`src/rtl/project_mux_pkg.sv`:
```
// Shared types and register map for the project multiplexer.
// Holds the sequencer state encoding, register offsets and CTRL/STATUS bit positions.
package project_mux_pkg;

  typedef enum logic [1:0] {
    ST_IDLE  = 2'd0,
    ST_DRAIN = 2'd1,
    ST_RESET = 2'd2,
    ST_LIVE  = 2'd3
  } state_t;

  localparam int SEL_W = 5;
  localparam int CNT_W = 8;

  localparam logic [1:0] CTRL_OFS   = 2'd0;
  localparam logic [1:0] STATUS_OFS = 2'd1;

  localparam int CTRL_SEL_LSB  = 0;
  localparam int CTRL_EN_BIT   = 8;
  localparam int STAT_SEL_LSB  = 0;
  localparam int STAT_BUSY_BIT = 8;
  localparam int STAT_LIVE_BIT = 9;
  localparam int STAT_ERR_BIT  = 10;

  function automatic logic is_busy(input state_t s);
    return (s == ST_DRAIN) || (s == ST_RESET);
  endfunction

endpackage

```
`src/rtl/project_mux_wb_regs.sv`:
```
// Wishbone slave for the project multiplexer: address decode, CTRL and sticky err storage,
// registered readback, and a one-cycle pulse for every accepted CTRL write.
module project_mux_wb_regs
  import project_mux_pkg::*;
#(
  parameter int NUM_PROJ = 8
) (
  input  logic             i_clk,
  input  logic             i_rst_n,
  input  logic             i_stb,
  input  logic             i_cyc,
  input  logic             i_we,
  input  logic [3:0]       i_sel,
  input  logic [31:0]      i_adr,
  input  logic [31:0]      i_dat,
  output logic             o_ack,
  output logic [31:0]      o_dat,
  input  logic [SEL_W-1:0] i_cur_sel,
  input  logic             i_busy,
  input  logic             i_live,
  output logic             o_ctrl_wr,
  output logic [SEL_W-1:0] o_wr_sel,
  output logic             o_wr_en,
  output logic             o_ctrl_en
);

  localparam logic [SEL_W:0] NUM_SEL = (SEL_W + 1)'(NUM_PROJ);

  logic             r_ack;
  logic [31:0]      r_dat;
  logic [SEL_W-1:0] r_ctrl_sel;
  logic             r_ctrl_en;
  logic             r_err;

  logic             w_access;
  logic [1:0]       w_ofs;
  logic             w_ctrl_acc;
  logic [7:0]       w_lo;
  logic [7:0]       w_hi;
  logic             w_valid;
  logic [31:0]      w_rd;
  logic             w_unused;

  assign w_access   = i_stb & i_cyc & ~r_ack;
  assign w_ofs      = i_adr[3:2];
  assign w_ctrl_acc = w_access & i_we & (w_ofs == CTRL_OFS);

  // Lanes not selected keep their stored value, so the check runs on the merged word.
  assign w_lo     = i_sel[0] ? i_dat[7:0]  : {{(8 - SEL_W){1'b0}}, r_ctrl_sel};
  assign w_hi     = i_sel[1] ? i_dat[15:8] : {7'b0, r_ctrl_en};
  assign o_wr_sel = w_lo[SEL_W-1:0];
  assign o_wr_en  = w_hi[CTRL_EN_BIT-8];
  assign w_valid  = ~o_wr_en | ({1'b0, o_wr_sel} < NUM_SEL);
  assign o_ctrl_wr = w_ctrl_acc & w_valid;

  always_comb begin
    w_rd = '0;
    case (w_ofs)
      CTRL_OFS: begin
        w_rd[CTRL_SEL_LSB +: SEL_W] = r_ctrl_sel;
        w_rd[CTRL_EN_BIT]           = r_ctrl_en;
      end
      STATUS_OFS: begin
        w_rd[STAT_SEL_LSB +: SEL_W] = i_cur_sel;
        w_rd[STAT_BUSY_BIT]         = i_busy;
        w_rd[STAT_LIVE_BIT]         = i_live;
        w_rd[STAT_ERR_BIT]          = r_err;
      end
      default: w_rd = '0;
    endcase
  end

  always_ff @(posedge i_clk or negedge i_rst_n) begin
    if (!i_rst_n) begin
      r_ack      <= 1'b0;
      r_dat      <= '0;
      r_ctrl_sel <= '0;
      r_ctrl_en  <= 1'b0;
      r_err      <= 1'b0;
    end else begin
      r_ack <= w_access;
      r_dat <= (w_access & ~i_we) ? w_rd : '0;
      if (w_ctrl_acc) begin
        if (w_valid) begin
          r_ctrl_sel <= o_wr_sel;
          r_ctrl_en  <= o_wr_en;
          r_err      <= 1'b0;
        end else begin
          r_err <= 1'b1;
        end
      end
    end
  end

  assign o_ack     = r_ack;
  assign o_dat     = r_dat;
  assign o_ctrl_en = r_ctrl_en;

  assign w_unused = ^{i_adr[31:4], i_adr[1:0], i_sel[3:2], i_dat[31:16],
                      w_lo[7:SEL_W], w_hi[7:1]};

endmodule

```
`src/rtl/project_mux.sv`:
```
// Multiplexes one of NUM_PROJ user projects onto a shared pad bus, sequencing every
// switch through a tristated drain phase and a held-reset phase before going live.
module project_mux
  import project_mux_pkg::*;
#(
  parameter int NUM_PROJ  = 8,
  parameter int IO_W      = 38,
  parameter int GUARD_CYC = 16
) (
  input  logic                     wb_clk_i,
  input  logic                     wb_rst_ni,
  input  logic                     wbs_stb_i,
  input  logic                     wbs_cyc_i,
  input  logic                     wbs_we_i,
  input  logic [3:0]               wbs_sel_i,
  input  logic [31:0]              wbs_adr_i,
  input  logic [31:0]              wbs_dat_i,
  output logic [31:0]              wbs_dat_o,
  output logic                     wbs_ack_o,
  input  logic [NUM_PROJ*IO_W-1:0] proj_io_out_i,
  input  logic [NUM_PROJ*IO_W-1:0] proj_io_oeb_i,
  output logic [NUM_PROJ-1:0]      active_o,
  output logic [NUM_PROJ-1:0]      proj_rst_no,
  output logic [IO_W-1:0]          io_out,
  output logic [IO_W-1:0]          io_oeb
);

  localparam logic [CNT_W-1:0] CNT_LOAD = CNT_W'(GUARD_CYC - 1);

  logic [1:0]          r_rst_sync;
  logic                w_rst_n;

  state_t              r_state;
  state_t              w_state_next;
  logic [SEL_W-1:0]    r_sel;
  logic [SEL_W-1:0]    w_sel_next;
  logic [CNT_W-1:0]    r_cnt;
  logic [CNT_W-1:0]    w_cnt_next;

  logic                w_ctrl_wr;
  logic [SEL_W-1:0]    w_wr_sel;
  logic                w_wr_en;
  logic                w_ctrl_en;

  logic [NUM_PROJ-1:0] w_onehot_next;
  logic [IO_W-1:0]     w_mux_out;
  logic [IO_W-1:0]     w_mux_oeb;

  logic [NUM_PROJ-1:0] r_active;
  logic [NUM_PROJ-1:0] r_proj_rst_n;
  logic [IO_W-1:0]     r_io_out;
  logic [IO_W-1:0]     r_io_oeb;

  // Reset asserts immediately but releases two clocks after wb_rst_ni rises.
  always_ff @(posedge wb_clk_i or negedge wb_rst_ni) begin
    if (!wb_rst_ni) r_rst_sync <= 2'b00;
    else            r_rst_sync <= {r_rst_sync[0], 1'b1};
  end
  assign w_rst_n = r_rst_sync[1];

  project_mux_wb_regs #(
    .NUM_PROJ (NUM_PROJ)
  ) u_regs (
    .i_clk     (wb_clk_i),
    .i_rst_n   (w_rst_n),
    .i_stb     (wbs_stb_i),
    .i_cyc     (wbs_cyc_i),
    .i_we      (wbs_we_i),
    .i_sel     (wbs_sel_i),
    .i_adr     (wbs_adr_i),
    .i_dat     (wbs_dat_i),
    .o_ack     (wbs_ack_o),
    .o_dat     (wbs_dat_o),
    .i_cur_sel (r_sel),
    .i_busy    (is_busy(r_state)),
    .i_live    (r_state == ST_LIVE),
    .o_ctrl_wr (w_ctrl_wr),
    .o_wr_sel  (w_wr_sel),
    .o_wr_en   (w_wr_en),
    .o_ctrl_en (w_ctrl_en)
  );

  always_ff @(posedge wb_clk_i or negedge w_rst_n) begin
    if (!w_rst_n) begin
      r_state <= ST_IDLE;
      r_sel   <= '0;
      r_cnt   <= '0;
    end else begin
      r_state <= w_state_next;
      r_sel   <= w_sel_next;
      r_cnt   <= w_cnt_next;
    end
  end

  always_comb begin
    w_state_next = r_state;
    w_sel_next   = r_sel;
    w_cnt_next   = r_cnt;
    if (w_ctrl_wr && w_wr_en && !(r_state == ST_LIVE && w_wr_sel == r_sel)) begin
      w_state_next = ST_DRAIN;
      w_sel_next   = w_wr_sel;
      w_cnt_next   = CNT_LOAD;
    end else if (w_ctrl_wr && !w_wr_en) begin
      w_state_next = ST_DRAIN;
      w_cnt_next   = CNT_LOAD;
    end else begin
      case (r_state)
        ST_DRAIN: begin
          if (r_cnt == '0) begin
            w_state_next = w_ctrl_en ? ST_RESET : ST_IDLE;
            w_cnt_next   = w_ctrl_en ? CNT_LOAD : '0;
          end else begin
            w_cnt_next = r_cnt - CNT_W'(1);
          end
        end
        ST_RESET: begin
          if (r_cnt == '0) w_state_next = ST_LIVE;
          else             w_cnt_next   = r_cnt - CNT_W'(1);
        end
        default: ;
      endcase
    end
  end

  for (genvar gi = 0; gi < NUM_PROJ; gi++) begin : g_onehot
    assign w_onehot_next[gi] = (w_sel_next == SEL_W'(gi));
  end

  always_comb begin
    w_mux_out = '0;
    w_mux_oeb = '1;
    for (int k = 0; k < NUM_PROJ; k++) begin
      if (w_sel_next == SEL_W'(k)) begin
        w_mux_out = proj_io_out_i[k*IO_W +: IO_W];
        w_mux_oeb = proj_io_oeb_i[k*IO_W +: IO_W];
      end
    end
  end

  // Outputs follow the next state so pads tristate on the same edge a switch is accepted.
  always_ff @(posedge wb_clk_i or negedge w_rst_n) begin
    if (!w_rst_n) begin
      r_active     <= '0;
      r_proj_rst_n <= '0;
      r_io_out     <= '0;
      r_io_oeb     <= '1;
    end else begin
      r_active     <= (w_state_next == ST_RESET || w_state_next == ST_LIVE) ? w_onehot_next : '0;
      r_proj_rst_n <= (w_state_next == ST_LIVE) ? w_onehot_next : '0;
      r_io_out     <= (w_state_next == ST_LIVE) ? w_mux_out : '0;
      r_io_oeb     <= (w_state_next == ST_LIVE) ? w_mux_oeb : '1;
    end
  end

  assign active_o    = r_active;
  assign proj_rst_no = r_proj_rst_n;
  assign io_out      = r_io_out;
  assign io_oeb      = r_io_oeb;

endmodule

```
`config.mk`:
```
export PLATFORM = ihp-sg13g2
export DESIGN_NAME = project_mux
export DESIGN_NICKNAME = d
export VERILOG_FILES = /design/src/rtl/project_mux_pkg.sv /design/src/rtl/project_mux_wb_regs.sv /design/src/rtl/project_mux.sv
export SDC_FILE = /design/constraint.sdc
export NUM_CORES = 1
export LEC_CHECK = 0
export BUFFER_PORTS_ARGS = -buffer_cell sg13g2_buf_2
export CAP_MARGIN = 20
export CELL_PAD_IN_SITES_DETAIL_PLACEMENT = 2
export CELL_PAD_IN_SITES_GLOBAL_PLACEMENT = 2
export CORE_MARGIN = 17
export CORE_UTILIZATION = 24
export DETAILED_ROUTE_END_ITERATION = 10
export PLACE_DENSITY_LB_ADDON = 0.2
export RECOVER_POWER = 50
export SYNTH_ARGS = -nofsm -noshare
export SYNTH_HDL_FRONTEND = slang
export SYNTH_SLANG_ARGS = --single-unit
```
`constraint.sdc`:
```
create_clock -name wb_clk_i -period 3 [get_ports wb_clk_i]
set_input_delay 0.3 -clock wb_clk_i [delete_from_list [all_inputs] [get_ports wb_clk_i]]
set_output_delay 0.3 -clock wb_clk_i [all_outputs]
set_load 0.005 [all_outputs]
```
== After elaboration in Yosys (flattened, before gate mapping) ==
Index checks and enable logic that the tools add are counted.

* Add/sub/neg operators: 1
* Magnitude comparators: 1
* Equal/unequal tests: 15
* Mux-type cells: 40
* Bitwise gates (word level): 10
* Reduce and logical (&&, ||, !) cells: 14

{| class="wikitable"
|+ Operators by type and width
! cell !! count
|-
| $mux W38 || 18
|-
| $mux W8 || 6
|-
| $eq A5 B3 Y1 const B || 4
|-
| $pmux W8 S2 || 1
|-
| $mux W2 || 6
|-
| $mux W11 || 1
|-
| $eq A5 B2 Y1 const B || 2
|-
| $mux W5 || 2
|-
| $pmux W5 S2 || 1
|-
| $eq A2 B2 Y1 const B || 4
|-
| $logic_not A8 Y1 || 1
|-
| $sub A8 B1 Y8 const B || 1
|-
| $and A1 B1 Y1 || 6
|-
| $eq A5 B1 Y1 const B || 1
|-
| $eq A5 B5 Y1 || 1
|-
| $logic_not A5 Y1 || 1
|-
| $lt A5 B4 Y1 const B || 1
|-
| $eq A2 B1 Y1 const B || 2
|-
| $logic_and A1 B1 Y1 || 4
|-
| $mux W4 || 1
|-
| $ne A4 B4 Y1 const B || 1
|-
| $pmux W2 S2 || 1
|-
| $reduce_and A2 Y1 || 2
|-
| $reduce_bool A4 Y1 || 1
|-
| 7 further kinds || 12
|}

* Flip-flop bits (word level): 149
* Input port bits: 681
* Output and inout bits: 125
* Logic and storage cells: 94

== Logic depth before layout (Yosys ltp) ==
Gate-level depths: netlist of run 1.

* Word-level depth: 18
* Depth in mapped cells: 15
* Gate-level depth less buffers: 9

== Hierarchy ==
From an unflattened synthesis of run 1, not the netlist that was laid out.

* Cells, all modules: 1560
* Area, all modules: 21294.6 µm²

{| class="wikitable"
|+ By module, submodules not included
! module !! times used !! cells each !! area each (µm²) !! seq. area each (µm²)
|-
| project_mux || 1 || 1467 || 19774.2 || 5339.8
|-
| project_mux_wb_regs || 1 || 93 || 1520.5 || 783.8
|}

== Least setup slack after synthesis of run 1 ==
Ideal clock, no wire load.

* Path kind: input to register
* Start point: input wbs_cyc_i
* End point: register r_io_oeb[10] (netlist: io_oeb[10])
* Library setup time: 0.121 ns
* Arrival time: 1.803 ns
* Data required time: 2.879 ns
* Slack: 1.076 ns
* Cell stages on the path: 13
* Buffers on the path: 4
* Path through: nand3b_1 -> buf_4 -> or4_1 -> buf_4 -> nor3_2 -> mux2_2 -> buf_8 -> inv_16 -> buf_16 -> mux2_1 -> a221oi_1 -> a221oi_1 -> or3_1

* Cells in the longest elaborated chain, start to end: 18
* Elaborated cells on any way between the ends: 29
* Those cells by class: eq/ne: 8; mux: 12; bitwise: 5; reduce/logical: 4

{| class="wikitable"
|+ Ends and longest elaborated chain
! element !! RTL line !! source
|-
| from (decl) || project_mux.sv:13 || <nowiki>input logic wbs_cyc_i,</nowiki>
|-
| $and A1 B1 Y1 (*) (2 in a row) || project_mux_wb_regs.sv:44 || <nowiki>assign w_access = i_stb & i_cyc & ~r_ack;</nowiki>
|-
| $and A1 B1 Y1 (*) (2 in a row) || project_mux_wb_regs.sv:46 || <nowiki>assign w_ctrl_acc = w_access & i_we & (w_ofs == CTRL_OFS);</nowiki>
|-
| $and A1 B1 Y1 (*) || project_mux_wb_regs.sv:54 || <nowiki>assign o_ctrl_wr = w_ctrl_acc & w_valid;</nowiki>
|-
| $logic_and A1 B1 Y1 (2 in a row) || project_mux.sv:99 || <nowiki>if (w_ctrl_wr && w_wr_en && !(r_state == ST_LIVE && w_wr_sel == r_sel)) begin</nowiki>
|-
| $mux W5 || project_mux.sv:99 ||
|-
| $logic_not A5 Y1 || project_mux.sv:133 || <nowiki>if (w_sel_next == SEL_W'(k)) begin</nowiki>
|-
| $mux W38 (8 in a row) || project_mux.sv:133 ||
|-
| $mux W38 (*) || project_mux.sv:151 || <nowiki>r_io_oeb <= (w_state_next == ST_LIVE) ? w_mux_oeb : '1;</nowiki>
|-
| to (signal assigned) || project_mux.sv:151 ||
|-
| to (decl) || project_mux.sv:52 || <nowiki>logic [IO_W-1:0] r_io_oeb;</nowiki>
|}

Mark *: on every way between the ends. The rest lies on a longest branch, timed or not.
A chain may end at the register's enable or synchronous reset.

== Worst setup path after layout of run 1 ==
* Start point: register u_regs.r_ack (netlist: u_regs.o_ack)
* End point: register r_io_out[7] (netlist: io_out[7])

* Cells in the longest elaborated chain, start to end: 18
* Elaborated cells on any way between the ends: 29
* Those cells by class: eq/ne: 8; mux: 12; bitwise: 5; reduce/logical: 4

{| class="wikitable"
|+ Ends and longest elaborated chain
! element !! RTL line !! source
|-
| from (decl) || project_mux_wb_regs.sv:29 || <nowiki>logic r_ack;</nowiki>
|-
| from (signal assigned) || project_mux_wb_regs.sv:81 || <nowiki>r_ack <= w_access;</nowiki>
|-
| $not A1 Y1 (*) || project_mux_wb_regs.sv:44 ||
|-
| $and A1 B1 Y1 (*) || project_mux_wb_regs.sv:44 ||
|-
| $and A1 B1 Y1 (*) (2 in a row) || project_mux_wb_regs.sv:46 ||
|-
| $and A1 B1 Y1 (*) || project_mux_wb_regs.sv:54 ||
|-
| $logic_and A1 B1 Y1 (2 in a row) || project_mux.sv:99 ||
|-
| $mux W5 || project_mux.sv:99 ||
|-
| $logic_not A5 Y1 || project_mux.sv:133 ||
|-
| $mux W38 (8 in a row) || project_mux.sv:133 ||
|-
| $mux W38 (*) || project_mux.sv:150 || <nowiki>r_io_out <= (w_state_next == ST_LIVE) ? w_mux_out : '0;</nowiki>
|-
| to (signal assigned) || project_mux.sv:150 ||
|-
| to (decl) || project_mux.sv:51 || <nowiki>logic [IO_W-1:0] r_io_out;</nowiki>
|}

Marks and branches as above.

==> qor.csv, run 1 <==
stage,metric,value,unit
floorplan,rows,71,
finish,layout-area-overhead-vs-synth,43.90,%
power,powerDensity,252.6,nW/um^2
floorplan,coreArea,73300,um^2
critical_path,ff2ff_setup_slack,0.37,ns
sta,hold_violations,0,
grt,gr-usage-all-layers,0.1241,
grt,grt_pass1_vias,14123,
floorplan,die_x,307.8,um
sta,max_freq,0.3799,GHz
flow_run,drv_cap,0,
synthesis,synthCells,1298,
outcome,violations,fanout limit,
critical_path,worst-setup-path-type,flop to flop,
floorplan,nWellTaps,0,
synthesis,synth_area_leader_cell,dfrbpq_1,
cts,cts.path.max_buffers,3,
grt,grt-ovfl-total,0,
synthesis,yosys_warnings,1,
detailed_routing,vias,12838,
detailed_routing,ant_nets,0,
detailed_routing,drtIter0Drc,639,
placed_design,numPortBuffers,723,
grt,antenna_found_initial,0,
sta,slew_headroom,0.7552,
synthesis,synth_cell_types,37,
critical_path,path_cells,nand3b_1 -> nor4_1 -> nand3_1 -> a21oi_2 -> buf_1 -> mux2_1 -> buf_2 -> buf_1 -> a22oi_1 -> nand4_1 -> nor2b_1,
critical_path,arrival,2.89,ns
sta,setup_violations,0,
cts,path_clk_slew,0.03,ns
power,vdd_ir_drop_max,4.621,mV
floorplan,fp.dieH,307.8,um
sta,fin_crit,2.632,ns
cts,cts_root_buffer,buf_8,
finish,fin_nets,2814,
floorplan,io_pins,806,
placed_design,dp_hpwl,83380,um
power,p_leak,3031,nW
synthesis,yosysSeqAreaShare,0.3404,
detailed_routing,wl,94250,um
synthesis,netlist_area,18000,um^2
cts,cts_hold_buf,0,
finish,drive_above_1_share,0.3346,
detailed_routing,route.detailed.drc,0,
critical_path,cp.required,3.25,ns
critical_path,end_kind,flop,
hold_path,min_path_type,primary input to async pin,
critical_path,critical_path.max_stage_delay,0.37,ns
grt,grt_max_degree,17,
cts,clock_sinks,125,
critical_path,worst_path_most_repeated_cell,buf_1,
cts,clkLatencyLatePin,0.38,ns
critical_path,worstSetupStartpointType,flop,
synthesis,synth_top_area_frac,0.3404,
cts,post-cts-setup-buffer-count,0,
floorplan,die_area,94760,um^2
cts,cts_resized,0,
sta,fin_tns_setup,0,ns
sta,period_share,0.8774,
critical_path,crit_slowest_cell,nor4_1,
sta,drv_fanout,1,
outcome,outcome,"complete, but fails checks",
critical_path,crit_fanout,8,
detailed_routing,vias_per_cell,6.016,
finish,antenna_cells,0,
cts,cts_made_buffers,49,
synthesis,ys_ff_latch,125,
detailed_routing,firstDrtPassIters,5,
sta,worstMarginPinSlew,0.6137,ns
synthesis,ys_top_cells_by_area,"dfrbpq_1 34%, a22oi_1 8.1%, mux2_1 7.8%",
grt,grt_pass1_wl,126800,um
placed_design,gp_congestion,0.6302,
cts,cts_tree,done,
floorplan,start_util,0.2455,
sta,rsz0062_at_grt,no,
sta,slew_viol_final,0,
cts,htreeDepth,5,
detailed_routing,wl_per_cell,44.16,um
sta,fin_skew,0.009982,ns
synthesis,synth.avg_cell_area,13.86,um^2
power,finalPower,6.541,mW
## cell usage in the layout (no fill, tap or decap), types with 16 or more instances in the layout
cell and n:
buf_2 649, buf_1 254, inv_1 186, a22oi_1 134, dfrbpq_1 125, a221oi_1 96
nand2_1 94, mux2_1 77, nor2_1 76, a21oi_1 53, nor2b_1 52, nand4_1 47
nand2b_1 46, buf_8 36, o21ai_1 28, or3_1 27, nand3_1 26, tielo 24
a21o_1 17, buf_16 16
## sequential cells by signal, indices dropped and copies added, names as in the netlist
register           cells
proj_rst_no            8
active_o               8
u_regs.r_ctrl_sel      5
io_out                38
r_cnt                  8
r_rst_sync             2
r_state                2
io_oeb                38
r_sel                  5
u_regs.r_err           1
u_regs.o_ctrl_en       1
u_regs.o_ack           1
u_regs.o_dat           8
## Yosys cell counts
| cell type | count |
|---|---|
| inv_1 | 183 |
| nand2b_1 | 46 |
| tiehi | 1 |
| buf_16 | 5 |
| buf_2 | 52 |
| mux2_1 | 77 |
| buf_8 | 5 |
| or3_1 | 27 |
| xor2_1 | 1 |
| or4_1 | 2 |
| buf_1 | 61 |
| o21ai_1 | 28 |
| a21oi_1 | 53 |
| inv_16 | 1 |
| nand3_1 | 26 |
| mux2_2 | 2 |
| nor4_1 | 9 |
| nor2b_1 | 52 |
| buf_4 | 26 |
| nor3_2 | 2 |
| and4_1 | 3 |
| nor2_1 | 76 |
| xnor2_1 | 5 |
| nand4_1 | 47 |
| nor4_2 | 2 |
| a221oi_1 | 96 |
| a22oi_1 | 134 |
| nand3b_1 | 5 |
| dfrbpq_1 | 125 |
| nor3_1 | 12 |
| and2_1 | 12 |
| tielo | 1 |
| a21o_1 | 17 |
| and3_1 | 4 |
| or2_1 | 3 |
| nand2_1 | 94 |
| a21oi_2 | 3 |
## worst max-delay path: cells and delay by family, from the launching register on
family | cells | cell delay, ns
AND/OR/NAND/NOR | 5 | 1.16
multiplexers | 1 | 0.30
AO/OA/AOI/OAI | 2 | 0.31
buffers and inverters | 3 | 0.56
flip-flops | 1 | 0.17
## through the flow
stage               std cells    util  setup slack, ns  instance area, um^2  hold WS, ns
finish                   2134  0.3533           0.3677                25900       0.1148
global route             2134  0.3533           0.1970                25900      0.07792
CTS                      2134  0.3559           0.4263                26090      0.05280
detailed placement       2082  0.3352           0.2489                24570       0.1907
global placement         2082  0.3352           0.2847                24570       0.1861
floorplan                1321       -           0.5464                18160       0.1836
## routing by layer
metal / wire length (um) / GRT usage
Metal5: 19 / 0
Metal3: 45460 / 0.2171
Metal4: 2406 / 0.001342
Metal2: 46360 / 0.2836
## cells by family (layout without fill, tap and decap cells)
logic type / count (synthesis) / count (layout) / share of synthesized area
mux: 79 / 79 / 0.07988
simple gates: 422 / 422 / 0.2123
other cells: 2 / 25 / 0.0008068
buf+inv: 333 / 1146 / 0.1483
flops: 125 / 125 / 0.3404
compound gates: 331 / 331 / 0.2135
xor+xnor: 6 / 6 / 0.004841
## layout make-up
class                   count  area, um^2
multi-input cells         838        9179
clock inverters             3       16.33
tie cells                  25       181.4
fillers                  5369       47400
repair buffers            910        7860
clock buffers              49        1504
flip-flops and latches    125        6124
inverters                 184        1031
## worst paths after layout
path,start,endpoint,depth (start not counted)
max,u_regs.o_ack$_DFF_PN0_,io_out[7]$_DFF_PN0_,11
min,wb_rst_ni,r_rst_sync[1]$_DFF_PN0_,1
max reg2reg,u_regs.o_ack$_DFF_PN0_,io_out[7]$_DFF_PN0_,11
min reg2reg,r_rst_sync[0]$_DFF_PN0_,r_rst_sync[1]$_DFF_PN0_,0
max in group asynchronous,r_rst_sync[1]$_DFF_PN0_,io_oeb[15]$_DFF_PN1_,3
min in group wb_clk_i,wbs_dat_i[2],u_regs.r_ctrl_sel[2]$_DFFE_PN0P_,3
## where the power goes
group	switching (mW)	internal (mW)
clock	0.686	1.58
sequential	0.0816	2.60
combinational	0.875	0.717
(Power assumes the default switching activity.)
==> run 2, diff against run 1 <==
RECOVER_POWER = default   (was 50)
==> run 2 against run 1 <==
The flow still finishes with violations (fanout limit). Via count decreased by 0.33%. Wire length up 0.18%. Worst hold slack lost 0.016 ns. Sequential cell count did not move. Non-clock buffer count did not move. Utilization increased by 0.27 points. Combinational power rose by 3%. Sequential share of layout area fell by 0.18 points. Clock power about the same. Power up 0.60%. Critical endpoint is now io_oeb[35]$_DFF_PN1_. Largest power group unchanged. Highest routed layer unchanged.
==> qor.csv, run 2 (synthesis results as in run 1) <==
stage,metric,value,unit,change
critical_path,crit_family,simple AND/OR/NAND/NOR gates,,unchanged
floorplan,nWellTaps,0,,unchanged
power,p_leak,3028,nW,was 3031 nW
flow_run,drv_cap,0,,unchanged
placed_design,place_area,24570,um^2,unchanged
sta,hold_violations,0,,unchanged
detailed_routing,vias_per_cell,5.996,,was 6.016
finish,fin_nets,2814,,unchanged
detailed_routing,wl,94410,um,"was 94,250 um"
power,vdd_ir_drop_max,4.449,mV,was 4.621 mV
cts,clock_sinks,125,,unchanged
cts,post-cts-setup-buffer-count,0,,unchanged
finish,fillers,5342,,"was 5,369"
grt,grt_max_degree,17,,unchanged
finish,final_common_cell,buf_2,,unchanged
floorplan,die_area,94760,um^2,unchanged
grt,gr-usage-all-layers,0.1241,,unchanged
detailed_routing,top_layer,Metal5,,unchanged
cts,cts.path.max_buffers,3,,unchanged
detailed_routing,ant_nets,0,,unchanged
finish,utilization,0.3559,,was 0.3533
outcome,outcome,"complete, but fails checks",,unchanged
detailed_routing,wl_per_cell,44.24,um,was 44.16 um
critical_path,crit_slowest_cell,nor4_1,,unchanged
sta,holdWs,0.09898,ns,was 0.1148 ns
critical_path,critical_path.max_stage_delay,0.41,ns,was 0.37 ns
critical_path,cp.required,3.26,ns,was 3.25 ns
critical_path,crit_fanout,8,,unchanged
sta,fin_skew,0.01005,ns,was 0.009982 ns
grt,grt_pass1_wl,126800,um,unchanged
cts,htreeDepth,5,,unchanged
finish,final-seq-area,6124,um^2,unchanged
critical_path,worst-setup-path-type,flop to flop,,unchanged
critical_path,arrival,2.85,ns,was 2.89 ns
finish,antenna_cells,0,,unchanged
floorplan,start_util,0.2455,,unchanged
sta,slew_viol_final,0,,unchanged
critical_path,worst_path_most_repeated_cell,buf_1,,unchanged
placed_design,gp_congestion,0.6302,,unchanged
critical_path,worstPathBufferInverterCount,3,,unchanged
finish,multi_input_area,9190,um^2,was 9179 um^2
detailed_routing,route.detailed.drc,0,,unchanged
cts,cts_made_buffers,49,,unchanged
critical_path,path_cells,nand3b_1 -> or4_1 -> nor4_1 -> o21ai_1 -> nand2_1 -> buf_1 -> buf_1 -> buf_1 -> nand2b_1 -> a21oi_1 -> a21o_1,,was nand3b_1 -> nor4_1 -> nand3_1 -> a21oi_2 -> buf_1 -> mux2_1 -> buf_2 -> buf_1 -> a22oi_1 -> nand4_1 -> nor2b_1
detailed_routing,drtIter0Drc,660,,was 639
floorplan,coreArea,73300,um^2,unchanged
outcome,violations,fanout limit,,unchanged
floorplan,rows,71,,unchanged
critical_path,r2r-end,io_oeb[35]$_DFF_PN1_,,was io_out[7]$_DFF_PN0_
placed_design,dp.cells,2082,,unchanged
critical_path,ff2ff_setup_slack,0.41,ns,was 0.37 ns
detailed_routing,wl_metal4,2266,um,was 2406 um
sta,setup_ws,0.4103,ns,was 0.3677 ns
power,finalPower,6.580,mW,was 6.541 mW
finish,layout-area-overhead-vs-synth,44.99,%,was 43.90%
finish,drive_above_1_share,0.3828,,was 0.3346
placed_design,dp_hpwl,83380,um,unchanged
cts,clkLatencyLatePin,0.38,ns,about the same
critical_path,reg2regPathDepth,11,,unchanged
sta,setup_violations,0,,unchanged
hold_path,min_path_type,primary input to async pin,,unchanged
cts,cts_hold_buf,0,,unchanged
grt,antenna_found_initial,0,,unchanged
detailed_routing,firstDrtPassIters,4,,was 5
sta,max_freq,0.3861,GHz,was 0.3799 GHz
critical_path,end_kind,flop,,unchanged
finish,final_cell_mix,"751 x buf_2, 186 x inv_1, 152 x buf_1",,"was 649 x buf_2, 254 x buf_1, 186 x inv_1"
sta,period_share,0.8632,,was 0.8774
sta,rsz0062_at_grt,no,,unchanged
sta,drv_fanout,1,,unchanged
floorplan,fp.dieH,307.8,um,unchanged
power,powerDensity,252.2,nW/um^2,was 252.6 nW/um^2
finish,final_cell_area,26090,um^2,"was 25,900 um^2"
grt,grt-ovfl-total,0,,unchanged
cts,cts_resized,0,,unchanged
placed_design,place_ws,0.2489,ns,unchanged
cts,cts_root_buffer,buf_8,,unchanged
floorplan,die_x,307.8,um,unchanged
sta,fin_tns_setup,0,ns,unchanged
cts,path_clk_slew,0.03,ns,about the same
detailed_routing,wl_metal3,45460,um,about the same
detailed_routing,vias,12795,,"was 12,838"
cts,cts_tree,done,,unchanged
critical_path,rr_startpoint,u_regs.o_ack$_DFF_PN0_,,unchanged
sta,worstMarginPinSlew,0.6314,ns,was 0.6137 ns
critical_path,worstSetupStartpointType,flop,,unchanged
placed_design,numPortBuffers,723,,unchanged
floorplan,io_pins,806,,unchanged
grt,grt_pass1_vias,14123,,unchanged
finish,final_cells,2134,,unchanged
detailed_routing,metal2_length,46590,um,"was 46,360 um"
sta,fin_crit,2.590,ns,was 2.632 ns
sta,slew_headroom,0.7482,,was 0.7552
==> run 2: metal layers <==
metal / track usage / vias up
Metal1: - / 6301
Metal2: 0.2836 / 6271
Metal3: 0.2171 / 217
Metal4: 0.001342 / 6
Metal5: 0 / -
==> run 2: where the power goes <==
part	switching (mW)	total, mW	internal (mW)
combinational	0.876	1.63	0.749
clock	0.689	2.28	1.58
sequential	0.0832	2.68	2.60
==> run 2: worst max path at each step <==
stage	from	end	cells past startpoint
2_1_floorplan	r_rst_sync[1]$_DFF_PN0_	active_o[0]$_DFF_PN0_	0
4_1_cts	u_regs.o_ack$_DFF_PN0_	io_oeb[33]$_DFF_PN1_	10
6_report	u_regs.o_ack$_DFF_PN0_	io_oeb[35]$_DFF_PN1_	11
3_5_place_dp	wbs_sel_i[0]	io_oeb[6]$_DFF_PN1_	10
3_3_place_gp	wbs_sel_i[0]	io_oeb[25]$_DFF_PN1_	10
5_1_grt	u_regs.o_ack$_DFF_PN0_	io_oeb[26]$_DFF_PN1_	10
==> run 2: cell type report <==
cell class	instances	share of cell area
Clock buffer	49	0.05765
Clock inverter	3	0.0006259
Inverter	184	0.03950
Multi-Input combinational cell	838	0.3522
Sequential cell	125	0.2347
Tie cell	25	0.006954
Timing Repair Buffer	910	0.3083
==> run 3, diff against run 2 <==
ABC_AREA = 1   (was default)
CORE_UTILIZATION = 23   (was 24)
GPL_ROUTABILITY_DRIVEN = 0   (was default)
==> run 3 against run 2 <==
The flow still finishes with violations (fanout limit). Sequential share of layout area down 1.2 points. Setup slack better by 0.16 ns. Register-to-register slack better by 0.16 ns. Clock skew down 0.00071 ns. Synthesized cell count up 20%. Largest cell class unchanged.
==> qor.csv, run 3 <==
stage,metric,value,unit,change
grt,grt_pass1_wl,133400,um,"was 126,800 um"
cts,cts_tree,done,,unchanged
synthesis,ys_top_cells_by_area,"dfrbpq_1 33%, nor2b_1 9.0%, a21oi_1 7.8%",,"was dfrbpq_1 34%, a22oi_1 8.1%, mux2_1 7.8%"
cts,cts_made_buffers,49,,unchanged
critical_path,worst-setup-path-type,flop to flop,,unchanged
detailed_routing,firstDrtPassIters,4,,unchanged
sta,period_share,0.8092,,was 0.8632
hold_path,min_path_type,primary input to async pin,,unchanged
synthesis,yosys_warnings,1,,unchanged
critical_path,cp-startpoint,u_regs.o_ack$_DFF_PN0_,,unchanged
synthesis,synth_top_area_frac,0.3264,,was 0.3404
finish,fin_nets,3093,,"was 2,814"
detailed_routing,wl,98560,um,"was 94,410 um"
critical_path,end_kind,flop,,unchanged
sta,worstMarginPinSlew,0.3744,ns,was 0.6314 ns
floorplan,die_x,319.6,um,was 307.8 um
cts,cts.path.max_buffers,3,,unchanged
sta,drv_fanout,1,,unchanged
sta,slew_viol_final,0,,unchanged
sta,setup_ws,0.5723,ns,was 0.4103 ns
finish,final_common_cell,buf_2,,unchanged
sta,setup_violations,0,,unchanged
synthesis,synthCells,1555,,"was 1,298"
grt,grt-ovfl-total,0,,unchanged
critical_path,arrival,2.60,ns,was 2.85 ns
cts,htreeDepth,5,,unchanged
placed_design,numPortBuffers,723,,unchanged
power,vdd_ir_drop_max,6.921,mV,was 4.449 mV
detailed_routing,wl_metal3,47230,um,"was 45,460 um"
synthesis,yosysSeqAreaShare,0.3264,,was 0.3404
critical_path,r2r-end,io_oeb[16]$_DFF_PN1_,,was io_oeb[35]$_DFF_PN1_
finish,final_cell_mix,"744 x buf_2, 186 x nor2b_1, 184 x nor2_1",,"was 751 x buf_2, 186 x inv_1, 152 x buf_1"
finish,layout-area-overhead-vs-synth,46.86,%,was 44.99%
cts,post-cts-setup-buffer-count,0,,unchanged
detailed_routing,wl_metal4,1851,um,was 2266 um
critical_path,worstPathBufferInverterCount,6,,was 3
grt,grt_pass1_vias,14892,,"was 14,123"
placed_design,place_ws,0.3108,ns,was 0.2489 ns
detailed_routing,vias_per_cell,5.541,,was 5.996
cts,cts_resized,0,,unchanged
critical_path,critical_path.max_stage_delay,0.21,ns,was 0.41 ns
flow_run,drv_cap,0,,unchanged
sta,hold_violations,0,,unchanged
floorplan,coreArea,80830,um^2,"was 73,300 um^2"
finish,drive_above_1_share,0.3465,,was 0.3828
critical_path,worstSetupStartpointType,flop,,unchanged
synthesis,synth.avg_cell_area,12.07,um^2,was 13.86 um^2
synthesis,netlist_top_cells_count,"186 x nor2b_1, 184 x nor2_1, 177 x inv_1",,"was 183 x inv_1, 134 x a22oi_1, 125 x dfrbpq_1"
detailed_routing,ant_nets,0,,unchanged
finish,fillers,6009,,"was 5,342"
detailed_routing,wl_per_cell,40.85,um,was 44.24 um
floorplan,start_util,0.2321,,was 0.2455
placed_design,dp_hpwl,86490,um,"was 83,380 um"
finish,final_cells,2413,,"was 2,134"
detailed_routing,route.detailed.drc,0,,unchanged
finish,final_cell_area,27560,um^2,"was 26,090 um^2"
power,p_leak,3427,nW,was 3028 nW
sta,max_freq,0.4119,GHz,was 0.3861 GHz
finish,antenna_cells,0,,unchanged
critical_path,path_cells,inv_1 -> nand3_1 -> nor2_2 -> nand3_1 -> inv_2 -> nand2_2 -> nand2_1 -> nor2b_2 -> buf_1 -> buf_1 -> buf_1 -> buf_1 -> nand3_1 -> nand3_1 -> nand2_1 -> nand2_1 -> nand2_1 -> a21oi_1,,was nand3b_1 -> or4_1 -> nor4_1 -> o21ai_1 -> nand2_1 -> buf_1 -> buf_1 -> buf_1 -> nand2b_1 -> a21oi_1 -> a21o_1
detailed_routing,drtIter0Drc,670,,was 660
outcome,violations,fanout limit,,unchanged
floorplan,fp.dieH,319.6,um,was 307.8 um
cts,clkLatencyLatePin,0.30,ns,was 0.38 ns
power,powerDensity,322.4,nW/um^2,was 252.2 nW/um^2
cts,cts_root_buffer,buf_16,,was buf_8
placed_design,place_area,25320,um^2,"was 24,570 um^2"
synthesis,ys_ff_latch,125,,unchanged
synthesis,synth_area_leader_cell,dfrbpq_1,,unchanged
critical_path,endpoint,io_oeb[16]$_DFF_PN1_,,was io_oeb[35]$_DFF_PN1_
synthesis,yosys.cell_count.top_type,nor2b_1,,was inv_1
critical_path,ff2ff_setup_slack,0.57,ns,was 0.41 ns
synthesis,synthFlopType,dfrbpq_1,,unchanged
critical_path,rr_startpoint,u_regs.o_ack$_DFF_PN0_,,unchanged
sta,fin_crit,2.428,ns,was 2.590 ns
cts,cts_hold_buf,0,,unchanged
critical_path,crit_family,simple AND/OR/NAND/NOR gates,,unchanged
critical_path,crit_fanout,8,,unchanged
sta,fin_tns_setup,0,ns,unchanged
synthesis,synth_cell_types,34,,was 37
cts,path_clk_slew,0.02,ns,was 0.03 ns
floorplan,nWellTaps,0,,unchanged
floorplan,rows,75,,was 71
floorplan,die_area,102200,um^2,"was 94,760 um^2"
grt,antenna_found_initial,0,,unchanged
critical_path,reg2regPathDepth,18,,was 11
critical_path,cp.required,3.17,ns,was 3.26 ns
grt,gr-usage-all-layers,0.1223,,was 0.1241
detailed_routing,metal2_length,49400,um,"was 46,590 um"
sta,fin_skew,0.009341,ns,was 0.01005 ns
finish,utilization,0.3409,,was 0.3559
cts,clock_sinks,125,,unchanged
grt,grt_max_degree,17,,unchanged
outcome,outcome,"complete, but fails checks",,unchanged
critical_path,worst-path-stages,18,,was 11
placed_design,dp.cells,2361,,"was 2,082"
critical_path,crit_slowest_cell,nand3_1,,was nor4_1
sta,slew_headroom,0.8507,,was 0.7482
synthesis,netlist_area,18760,um^2,"was 18,000 um^2"
detailed_routing,vias,13370,,"was 12,795"
floorplan,io_pins,806,,unchanged
sta,rsz0062_at_grt,no,,unchanged
[run 3: cell count changes in the layout (fill, tap and decap cells not counted), moves of 71 or more]
cell,before,now
mux2_1,77,6
nor2_1,76,184
nand3_1,26,128
a21oi_1,53,161
nor2b_1,52,186
a221oi_1,96,0
[run 3: stage by stage]
step | hold slack, ns | total power [mW]
2_1_floorplan | 0.1836 | 4.464
3_3_place_gp | 0.1858 | 5.674
3_5_place_dp | 0.1857 | 5.731
4_1_cts | 0.1286 | 8.988
5_1_grt | 0.1343 | 9.355
6_report | 0.1782 | 8.886
[run 3: layout make-up]
class                      count  area, um^2  area share
timing repair buffer         912        8038      0.2917
inverter                     189        1098     0.03983
clock inverter                 3       16.33   0.0005926
sequential                   125        6124      0.2222
clock buffer                  49        2223     0.08066
multi-input combinational   1110        9878      0.3584
tie                           25       181.4    0.006584
[run 3: worst reg2reg max path, delay by kind of cell (launching register included)]
kind | cells | stage delay (ns)
DFF | 1 | 0.17
buffers and inverters | 6 | 0.81
AOI/OAI and AO/OA | 1 | 0.06
and+or+nand+nor | 11 | 1.23
[run 3: worst min-delay path by stage]
stage / endpoint / slack [ns] / depth (start not counted)
CTS: r_rst_sync[0]$_DFF_PN0_ / 0.13 / 1
global placement: r_rst_sync[1]$_DFF_PN0_ / 0.19 / 0
floorplan: r_rst_sync[1]$_DFF_PN0_ / 0.18 / 0
finish: r_rst_sync[0]$_DFF_PN0_ / 0.18 / 1
global route: r_rst_sync[0]$_DFF_PN0_ / 0.13 / 1
detailed placement: r_rst_sync[1]$_DFF_PN0_ / 0.19 / 0
[run 3: cell families (layout without fill, tap and decap cells)]
kind of cell,after synthesis,in the layout,synth area share
AO/OA/AOI/OAI,295,295,0.1580
multiplexers,6,6,0.005802
buffers and inverters,318,1153,0.1465
flip-flops,125,125,0.3264
AND/OR/NAND/NOR,807,807,0.3610
other,2,25,0.0007737
XOR/XNOR,2,2,0.001547
[run 3: per-layer routing]
layer | vias to the layer above | part of all wire | GRT usage
Metal5 | - | 0.00082 | 0
Metal4 | 2 | 0.019 | 0
Metal3 | 195 | 0.48 | 0.2113
Metal2 | 6393 | 0.50 | 0.2846
Metal1 | 6780 | - | -
[run 3: where the power goes]
group          internal (mW)  switching [mW]
registers               3.04           0.118
logic                   1.08            1.44
clock network           2.37           0.848
